==> src/rtl/cpu_types_pkg.sv <==
// Shared CPU datapath types: machine word, register index and writeback queue entry.
package cpu_types_pkg;

    localparam int WORD_BITS = 32;
    localparam int REG_BITS  = 5;

    typedef logic [WORD_BITS-1:0] word_t;
    typedef logic [REG_BITS-1:0]  regbits_t;

    typedef struct packed {
        regbits_t sel;
        word_t    dat;
    } wbq_entry_t;

endpackage

==> src/rtl/wbq_fwd_match.sv <==
// Forwarding lookup for one read select: scans the live queue entries from
// head to tail and reports the youngest entry whose destination matches.
module wbq_fwd_match
    import cpu_types_pkg::*;
#(
    parameter int DEPTH = 4
) (
    input  wbq_entry_t [DEPTH-1:0]           entries_i,
    input  logic [$clog2(DEPTH)-1:0]         head_i,
    input  logic [$clog2(DEPTH+1)-1:0]       count_i,
    input  regbits_t                         rsel_i,
    output logic                             hit_o,
    output word_t                            dat_o
);

    localparam int PTR_W = $clog2(DEPTH);
    localparam int CNT_W = $clog2(DEPTH+1);

    logic [PTR_W-1:0] idx;

    // Later (younger) matches overwrite earlier ones, so the last hit wins.
    always_comb begin
        hit_o = 1'b0;
        dat_o = '0;
        idx   = '0;
        for (int unsigned i = 0; i < DEPTH; i++) begin
            idx = head_i + PTR_W'(i);
            if ((CNT_W'(i) < count_i) && (rsel_i != '0) &&
                (entries_i[idx].sel == rsel_i)) begin
                hit_o = 1'b1;
                dat_o = entries_i[idx].dat;
            end
        end
    end

endmodule

==> src/rtl/writeback_queue.sv <==
// In-order writeback FIFO in front of the register file write port, with
// read-select forwarding of the youngest pending value.
module writeback_queue
    import cpu_types_pkg::*;
#(
    parameter int DEPTH  = 4,
    parameter int WORD_W = WORD_BITS,
    parameter int REG_W  = REG_BITS
) (
    input  logic                         CLK,
    input  logic                         RST,
    input  logic                         wb_valid,
    output logic                         wb_ready,
    input  logic [REG_W-1:0]             wb_sel,
    input  logic [WORD_W-1:0]            wb_dat,
    input  logic                         rf_grant,
    output logic                         rf_wen,
    output logic [REG_W-1:0]             rf_wsel,
    output logic [WORD_W-1:0]            rf_wdat,
    input  logic [REG_W-1:0]             rsel1,
    input  logic [REG_W-1:0]             rsel2,
    output logic                         fwd_hit1,
    output logic                         fwd_hit2,
    output logic [WORD_W-1:0]            fwd_dat1,
    output logic [WORD_W-1:0]            fwd_dat2,
    output logic [$clog2(DEPTH+1)-1:0]   count
);

    localparam int PTR_W = $clog2(DEPTH);
    localparam int CNT_W = $clog2(DEPTH+1);
    localparam logic [CNT_W-1:0] FULL = CNT_W'(DEPTH);

    wbq_entry_t [DEPTH-1:0] entries_q;
    logic [PTR_W-1:0]       head_q, head_d;
    logic [PTR_W-1:0]       tail_q, tail_d;
    logic [CNT_W-1:0]       count_q, count_d;
    logic                   store;
    logic                   pop;

    // Handshake, pointer and occupancy next-state; register-0 pushes complete but store nothing.
    always_comb begin
        pop      = (count_q != '0) && rf_grant;
        wb_ready = (count_q < FULL) || rf_grant;
        store    = wb_valid && wb_ready && (wb_sel != '0);
        head_d   = pop   ? head_q + PTR_W'(1) : head_q;
        tail_d   = store ? tail_q + PTR_W'(1) : tail_q;
        count_d  = count_q;
        case ({store, pop})
            2'b10:   count_d = count_q + CNT_W'(1);
            2'b01:   count_d = count_q - CNT_W'(1);
            default: count_d = count_q;
        endcase
    end

    // Storage and pointer state; reset discards every queued entry.
    always_ff @(posedge CLK or posedge RST) begin
        if (RST) begin
            for (int unsigned i = 0; i < DEPTH; i++) begin
                entries_q[i] <= '0;
            end
            head_q  <= '0;
            tail_q  <= '0;
            count_q <= '0;
        end else begin
            if (store) begin
                entries_q[tail_q] <= '{sel: wb_sel, dat: wb_dat};
            end
            head_q  <= head_d;
            tail_q  <= tail_d;
            count_q <= count_d;
        end
    end

    // Register file port driven straight from the head entry, zeroed when empty.
    always_comb begin
        rf_wen  = pop;
        rf_wsel = '0;
        rf_wdat = '0;
        if (count_q != '0) begin
            rf_wsel = entries_q[head_q].sel;
            rf_wdat = entries_q[head_q].dat;
        end
        count = count_q;
    end

    wbq_fwd_match #(.DEPTH(DEPTH)) u_fwd1 (
        .entries_i (entries_q),
        .head_i    (head_q),
        .count_i   (count_q),
        .rsel_i    (rsel1),
        .hit_o     (fwd_hit1),
        .dat_o     (fwd_dat1)
    );

    wbq_fwd_match #(.DEPTH(DEPTH)) u_fwd2 (
        .entries_i (entries_q),
        .head_i    (head_q),
        .count_i   (count_q),
        .rsel_i    (rsel2),
        .hit_o     (fwd_hit2),
        .dat_o     (fwd_dat2)
    );

endmodule

==> config.mk <==
export PLATFORM = asap7
export DESIGN_NAME = writeback_queue
export DESIGN_NICKNAME = d
export VERILOG_FILES = /design/src/rtl/cpu_types_pkg.sv /design/src/rtl/wbq_fwd_match.sv /design/src/rtl/writeback_queue.sv
export SDC_FILE = /design/constraint.sdc
export NUM_CORES = 1
export LEC_CHECK = 0
export BUFFER_PORTS_ARGS = -buffer_cell BUFx4_ASAP7_75t_R
export CORE_ASPECT_RATIO = 1.75
export CORE_MARGIN = 1
export CORE_UTILIZATION = 45
export CORNER = BC
export DETAILED_ROUTE_END_ITERATION = 12
export GPL_TIMING_DRIVEN = 1
export PLACE_DENSITY_LB_ADDON = 0.2
export REMOVE_ABC_BUFFERS = 1
export SLEW_MARGIN = 20
export SYNTH_ARGS = -nofsm -noshare
export SYNTH_HDL_FRONTEND = slang
export SYNTH_SLANG_ARGS = --single-unit
==> constraint.sdc <==
# times in ps, capacitances in fF
create_clock -name CLK -period 820 [get_ports CLK]
set_input_delay 41 -clock CLK [delete_from_list [all_inputs] [get_ports CLK]]
set_output_delay 41 -clock CLK [all_outputs]
set_load 2 [all_outputs]
==> flow_summary.toml, run 1 <==
[status]
status = "finished clean"

[placement]
io_buffer_count = 158
dp_slack_ps = 234.7
dpl_cell_area_um2 = 229.8
dp_cells = 2138
dp_hpwl_mm = 3.777
gp_congestion = 0.5889

[clock_tree]
cts.clk_slew.worst_paths_ps = 11
htree_levels = 4
cts_setup_buffers = 0
clk_latency_ps = 61
clock_path_buffers = 2
cts_tree = "done"
numCtsBuffers = 17
ctsRootBufferMaster = "BUFx8"
cts_sinks = 155

[finish]
drive_above_1_share_pct = 41.70
post-route-cell-area_um2 = 240.1
final_cell_count_no_fill = 2205
layout.nets = 2031
diodes = 0
syn2layout_area_growth_pct = 12.82
post-route-util_pct = 51.28

[drt]
viasPerCell = 7.932
drc = 0
totalWireLength_mm = 5.750
via_count = 17490
wl_m4_um = 553
wl_per_cell_um = 2.608
ant_nets = 0
drtPass1Iterations = 4
dr_wl_m3_mm = 3.010
drt-initial-drc-count = 381
wl_m2_mm = 1.956

[floorplan]
dieArea_um2 = 567.3
die_w_um = 18.44
io_pins = 159
rows = 106
initial_core_util_pct = 45.45
core_um2 = 468.3
chipHeight_um = 30.77

[critical_path]
rr_worst_depth = 8
arrival_ps = 659
worstPathCellList = "BUFx6f > INVx2 > AOI21x1 > AOI21x1 > XNOR2x2 > OR5x1 > NAND2x1 > AOI211x1 > AOI221x1 > BUFx4"
end_kind = "output pin"
reg2reg_from = "count[2]"
path_common_cell = "AOI21x1"
required_ps = 779
r2r_slack_ps = 439
cp_slowest_stage_delay_ps = 113
critPathSlowestCell = "OR5x1"
cp-start-kind = "register"
crit_type = "register to output pin"
r2r-end = "entries_q[38]"
path_max_fanout = 91

[synthesis]
yosys_register_bits = 155
synth_comb_area_leader = "compound AO/OA/AOI/OAI gates"
synth-main-ff-cell = "DFFASRHQNx1"
synth_compound_area_share_pct = 39.88
ys.warnings.count = 1
synthCells = 1768
synthXorXnorAreaFrac_pct = 2.569
yosys.area.top_type = "DFFASRHQNx1"
synthAdderAreaFrac_pct = 0
synth.cell_area_um2 = 212.8
synthTopCellsByArea = "DFFASRHQNx1, OA21x2, AO21x1, NAND2x1, OA211x2"
synth_simple_gate_area_share_pct = 21.08
avgSynthCellArea_um2 = 0.1204
synth.distinct_cells = 40
async_flop_share_pct = 100.0
synth.yosys.seq_area_share_pct = 27.61
synth_top_area_share_pct = 27.61

[global_routing]
use_m4_pct = 2.708
gr-usage-all-layers_pct = 12.06
busiest_layer = "M3"
grt_max_degree = 141
m3_usage_pct = 26.50
overflow = 0
gr-usage-m2_pct = 25.37
grt_pass1_vias = 15880
grt_pass1_wl_mm = 8.643

[pwr]
vdd_drop_max_v = 0.005575
p_int_mw = 2.037
clkPwrFrac_pct = 10.3
seq_power_share_pct = 18.0
p_sw_mw = 1.525
power_density_nw_per_um2 = 14840
leakage_nw = 143.2
swShare_pct = 42.82
combPwrFrac_pct = 71.7

[sta]
clock.fmax_mhz = 1429
setup_violations = 0
skew_ps = 5.291
setup_ws_ps = 120.1
finalCriticalPeriod_ps = 699.9
max_slew_margin_pct = 26.74
max_slew.worst_pin.slew_ps = 234.4
grt_setup_unrepaired = "false"
drv_slew = 0
finalHoldViolations = 0
fin_crit_sh_pct = 85.36
tns_ps = 0

[hold_path]
hp-class = "input port to asynchronous set/reset pin"

[job]
drv_cap = 0
-- per-layer routing --
layer / vias up / part of all wire (%)
M5: 0 / 4.0
M6: 0 / 0
M2: 9753 / 34
M4: 141 / 9.6
M7: - / 0
M1: 6488 / -
M3: 1109 / 52
-- cells by family after synthesis --
family,after synthesis
AOI/OAI and AO/OA,799
buffers and inverters,284
DFF,155
and+or+nand+nor,495
other,1
xor gates and xnor gates,34
-- state kept, by name, summed over array words and instances (netlist names) --
signal     flops
entries_q    148
count          3
head_q         2
tail_q         2
-- layout by cell type (no fill, tap or decap), types with 31 or more instances in the layout --
master	n
AND2x2	66
OAI21x1	33
DFFASRHQNx1	155
TIEHIx1	155
AND4x1	31
OR3x1	48
INVx1	111
OA21x2	240
OA22x2	58
NAND2x1	249
NOR2x1	45
AO21x1	261
OA211x2	152
BUFx2	35
AOI21x1	32
BUFx4	158
-- synth_stat cells (4+ instances only) --
master and n:
OA21x2 240, OR5x1 4, AND2x2 66, OA22x2 58, AO21x1 261, BUFx6f 8
XNOR2x2 27, AND4x1 31, AND3x1 12, DFFASRHQNx1 155, BUFx2 142, INVx1 114
OAI21x1 33, BUFx3 15, OR3x1 50, NOR3x1 4, XOR2x2 6, NAND2x1 250
NOR2x1 45, OR2x2 24, AOI21x1 32, OA211x2 152, AOI211x1 4
-- worst max-delay path, delay by kind of cell (launching register included) --
kind | cells | cell delay, ps
flip-flops | 1 | 93
AND/OR/NAND/NOR | 2 | 164
AO/OA/AOI/OAI | 4 | 81
XOR/XNOR | 1 | 30
buffers and inverters | 3 | 146
-- cell type report --
class	instances	area (um2)
flip-flops and latches	155	58.76
inverters	114	5.059
well taps	212	6.182
multi-input cells	1328	135.3
tie cells	155	6.780
repair buffers	209	20.56
clock inverters	9	1.123
fillers	2576	228.1
clock buffers	23	6.371
-- stage by stage --
| stage | hold WS [ps] | power, mW |
|---|---|---|
| after global routing | 0.5472 | 3.681 |
| after floorplan | 45.88 | 2.978 |
| final | 0.08833 | 3.563 |
| after detailed placement | 47.91 | 3.169 |
| after global placement | 48.02 | 3.147 |
| after CTS | 0.03789 | 3.545 |
-- power groups by stage --
stage,Clock (mW),Sequential (mW),Combinational [mW]
detailed placement,0,0.646,2.52
global route,0.380,0.650,2.65
floorplan,0,0.753,2.22
global placement,0,0.644,2.50
finish,0.367,0.641,2.55
CTS,0.372,0.641,2.53
-- worst max-delay path by stage --
stage                   start      endpoint  slack, ps  depth (start not counted)
finish              head_q[1]  fwd_dat1[31]        120                         10
global route        head_q[1]   fwd_dat2[6]        124                         10
CTS                 head_q[1]   fwd_dat2[6]        164                         10
detailed placement  head_q[1]   fwd_dat2[6]        235                         10
global placement    head_q[1]   fwd_dat2[6]        238                         10
floorplan           head_q[1]   fwd_dat1[2]       -773                          8
-- timing repair --
item                      in CTS  in global routing
hold endpoints to repair     121                  0
resized for setup              0                  0
hold buffers                  34                  0
(Power assumes the default switching activity.)
==> run 2: changes to the inputs <==
--- a/config.mk
+++ b/config.mk
@@ -5,12 +5,13 @@
 export SDC_FILE = /design/constraint.sdc
 export NUM_CORES = 1
 export LEC_CHECK = 0
-export BUFFER_PORTS_ARGS = -buffer_cell BUFx4_ASAP7_75t_R
 export CORE_ASPECT_RATIO = 1.75
 export CORE_MARGIN = 1
 export CORE_UTILIZATION = 45
 export CORNER = BC
+export CTS_BUF_LIST = BUFx8_ASAP7_75t_R
 export DETAILED_ROUTE_END_ITERATION = 12
+export DONT_BUFFER_PORTS = 1
 export GPL_TIMING_DRIVEN = 1
 export PLACE_DENSITY_LB_ADDON = 0.2
 export REMOVE_ABC_BUFFERS = 1
==> flow_summary.toml, run 2 (synthesis gave the netlist of run 1 again) <==
[critical_path]
arrival_ps = 621
end_kind = "output pin"
cp-start-kind = "register"
endpoint = "fwd_dat1[26]"
path_max_fanout = 92
r2r_slack_ps = 388
rr_worst_depth = 6
crit_type = "register to output pin"
critPathSlowestCell = "OA211x2"
crit_cells = 9
reg2reg_from = "count[2]"
critPathLaunch = "head_q[0]"
crit_buf_inv = 3
required_ps = 779
cp_slowest_stage_delay_ps = 71
critical-path-top-delay-family = "compound AO/OA/AOI/OAI gates"
r2r-end = "entries_q[140]"
worstPathCellList = "INVx3 > BUFx3 > OA211x2 > OR3x1 > AO22x1 > OR3x1 > BUFx3 > OA211x2 > OA22x2"

[placement]
dp_hpwl_mm = 3.704
io_buffer_count = 0
dp_slack_ps = 276.9
gp_congestion = 0.5813

[sta]
finalCriticalPeriod_ps = 662.1
fin_crit_sh_pct = 80.74
setup_ws_ps = 157.9
drv_slew = 0
max_slew.worst_pin.slew_ps = 240.1
setup_violations = 0
skew_ps = 3.559
grt_setup_unrepaired = "false"
max_slew_margin_pct = 24.98
tns_ps = 0
clock.fmax_mhz = 1510
finalHoldViolations = 0

[finish]
diodes = 0
syn2layout_area_growth_pct = 3.692
top_register = "entries_q"
layout.nets = 1877
mostFrequentLayoutCells = "AO21x1, NAND2x1, OA21x2"
final_common_cell = "AO21x1"
drive_above_1_share_pct = 36.72
largest_register_ffs = 148
nFillCells = 2564

[floorplan]
core_um2 = 468.3
rows = 106
initial_core_util_pct = 45.45
io_pins = 159
chipHeight_um = 30.77
dieArea_um2 = 567.3
die_w_um = 18.44

[global_routing]
overflow = 0
gr-usage-all-layers_pct = 12.11
grt_max_degree = 161
grt_pass1_vias = 15120
grt_pass1_wl_mm = 8.538

[clock_tree]
ctsResizeCount = 0
cts_sinks = 155
ctsRootBufferMaster = "BUFx8"
numCtsBuffers = 17
htree_levels = 4
cts_setup_buffers = 0
hold_buffers = 39
clock_path_buffers = 2
cts_tree = "done"
cts.clk_slew.worst_paths_ps = 14
clk_latency_ps = 50

[status]
status = "finished clean"

[pwr]
power_mw = 3.191
power_density_nw_per_um2 = 14460
vdd_drop_max_v = 0.004786
leakage_nw = 125.8

[hold_path]
hp-class = "input port to asynchronous set/reset pin"

[drt]
drc = 0
drtPass1Iterations = 5
ant_nets = 0
via_count = 16930
totalWireLength_mm = 5.794
wl_per_cell_um = 2.826
drt-initial-drc-count = 407
viasPerCell = 8.258

[job]
drv_cap = 0
## run 2: area by class of cell
cell class	count	area, um2	area share [%]
clock buffer	17	2.974	1.348
clock inverter	14	0.9914	0.4492
inverter	114	5.059	2.292
multi-input combinational	1328	135.3	61.31
sequential	155	58.76	26.62
tap	212	6.182	2.801
tie	155	6.780	3.072
timing repair buffer	55	4.651	2.107
## run 2: power by group
part	leakage (nW)	internal [mW]	switching [mW]
sequential	19.1	0.504	0.134
clock	3.24	0.101	0.112
combinational	103	1.12	1.22
total	126	1.73	1.47
## run 2: layer usage
| metal | part of all wire (%) | global-route usage (%) | vias up | routed length, um |
|---|---|---|---|---|
| M1 | - | - | 6179 | - |
| M2 | 34 | 25.11 | 9574 | 1991 |
| M3 | 52 | 26.64 | 1037 | 3036 |
| M4 | 9.9 | 3.700 | 139 | 572 |
| M5 | 3.3 | 3.257 | 0 | 194 |
| M6 | 0 | 0 | 0 | 0 |
| M7 | 0 | 0 | - | 0 |
## run 2: worst min-delay path by stage
stage / from / end / slack (ps) / depth (start not counted)
after floorplan: wb_dat[1] / entries_q[112] / 46 / 1
after CTS: RST / entries_q[126] / 0.8 / 2
after detailed placement: RST / entries_q[126] / 45 / 1
after global placement: RST / entries_q[126] / 45 / 1
final: RST / entries_q[126] / 2 / 2
after global routing: RST / entries_q[126] / 2 / 2
## run 2: per-stage QoR
| stage | utilization (%) | hold slack [ps] | cell area [um2] | std cells |
|---|---|---|---|---|
| 6_report | 47.13 | 2.235 | 220.7 | 2050 |
| 5_1_grt | 47.13 | 2.444 | 220.7 | 2050 |
| 4_1_cts | 47.06 | 0.8428 | 220.4 | 2049 |
| 3_5_place_dp | 45.61 | 44.79 | 213.6 | 1979 |
| 3_3_place_gp | 45.61 | 45.13 | 213.6 | 1979 |
| 2_1_floorplan | - | 45.88 | 205.7 | 1752 |
==> run 3: changes to the inputs <==
==> constraint.sdc (replaced) <==
# times in ps, capacitances in fF
create_clock -name CLK -period 620 [get_ports CLK]
set_input_delay 31 -clock CLK [delete_from_list [all_inputs] [get_ports CLK]]
set_output_delay 31 -clock CLK [all_outputs]
set_load 2 [all_outputs]
==> flow_summary.toml, run 3 (synthesis gave the netlist of run 1 again) <==
[placement]
dp_hpwl_mm = 3.801
gp_congestion = 0.5751
io_buffer_count = 0
dp_slack_ps = 169.2

[sta]
drv_slew = 0
grt_setup_unrepaired = "false"
max_slew_margin_pct = 8.029
max_slew.worst_pin.slew_ps = 294.3
skew_ps = 3.497
setup_violations = 0
finalHoldViolations = 0
fin_crit_sh_pct = 87.82
clock.fmax_mhz = 1837
setup_ws_ps = 75.50
finalCriticalPeriod_ps = 544.5

[global_routing]
gr-usage-all-layers_pct = 12.16
grt_pass1_wl_mm = 8.617
overflow = 0
grt_max_degree = 120
grt_pass1_vias = 15490

[clock_tree]
htree_levels = 4
cts.clk_slew.worst_paths_ps = 14
clk_latency_ps = 51
clock_path_buffers = 2
ctsRootBufferMaster = "BUFx8"
cts_tree = "done"
numCtsBuffers = 17
ctsResizeCount = 0
hold_buffers = 115
cts_setup_buffers = 0
cts_sinks = 155

[critical_path]
arrival_ps = 514
required_ps = 589
end_kind = "output pin"
cp-start-kind = "register"
crit_type = "register to output pin"
rr_worst_depth = 7
path_max_fanout = 107

[finish]
syn2layout_area_growth_pct = 7.151
layout.nets = 1962
post-route-util_pct = 48.70
top_register = "entries_q"
diodes = 0
mostFrequentLayoutCells = "AO21x1, NAND2x1, OA21x2"
drive_above_1_share_pct = 39.60
largest_register_ffs = 148
final_common_cell = "AO21x1"

[status]
status = "finished clean"

[drt]
viasPerCell = 7.972
totalWireLength_mm = 5.779
drt-initial-drc-count = 343
via_count = 17030
ant_nets = 0
drtPass1Iterations = 4
drc = 0
wl_per_cell_um = 2.706

[job]
drv_cap = 0

[pwr]
leakage_nw = 131.2
power_density_nw_per_um2 = 18870
vdd_drop_max_v = 0.005813

[floorplan]
core_um2 = 468.3
io_pins = 159
rows = 106
dieArea_um2 = 567.3
die_w_um = 18.44
chipHeight_um = 30.77
initial_core_util_pct = 45.45

[hold_path]
hp-class = "input port to asynchronous set/reset pin"
## run 3: cell type report
| class | count | area [um2] |
|---|---|---|
| fill | 2622 | 240.2 |
| multi-input combinational | 1328 | 135.3 |
| clock buffer | 19 | 3.324 |
| inverter | 114 | 5.059 |
| tap | 212 | 6.182 |
| tie | 155 | 6.780 |
| clock inverter | 13 | 1.516 |
| timing repair buffer | 140 | 11.14 |
| sequential | 155 | 58.76 |
## run 3: worst max-delay path: stages, from the launching register on
cell	delay (ps)
DFFASRHQNx1	52
BUFx6f	29
BUFx3	70
NAND2x1	23
OA22x2	20
OA211x2	21
AND5x2	37
OA21x2	51
OA211x2	31
OA22x2	21
## run 3: final timing paths
kind,startpoint,endpoint,slack (ps)
max,head_q[0],fwd_dat1[28],75
min,RST,entries_q[85],5
max reg2reg,tail_q[1],entries_q[14],203
min reg2reg,entries_q[29],entries_q[29],48
max in group asynchronous,RST,entries_q[62],481
min in group CLK,wb_dat[11],entries_q[11],9
## run 3: report_power, final
group          internal [mW]  switching, mW
logic                   1.52           1.64
registers              0.667          0.168
clock network          0.150          0.157
total                   2.34           1.96
## run 3: per-layer routing
| metal | global-route usage (%) | wire, um | up-vias | share of wire, % |
|---|---|---|---|---|
| M7 | 0 | 0 | - | 0 |
| M6 | 0 | 0 | 0 | 0 |
| M5 | 3.398 | 199 | 0 | 3.4 |
| M4 | 3.713 | 554 | 134 | 9.6 |
| M3 | 26.80 | 3021 | 996 | 52 |
| M2 | 25.03 | 2003 | 9549 | 35 |
| M1 | - | - | 6350 | - |
## run 3: through the flow
| step | TNS, ps | cells | power (mW) | instance area, um2 | hold slack, ps |
|---|---|---|---|---|---|
| after detailed placement | 0 | 1987 | 3.899 | 214.4 | 36.26 |
| after floorplan | -85295 | 1752 | 3.726 | 205.7 | 35.88 |
| after CTS | 0 | 2134 | 4.278 | 227.7 | 1.985 |
| final | 0 | 2136 | 4.302 | 228.1 | 5.143 |
| after global placement | 0 | 1987 | 3.873 | 214.4 | 36.16 |
| after global routing | 0 | 2136 | 4.452 | 228.1 | 5.303 |
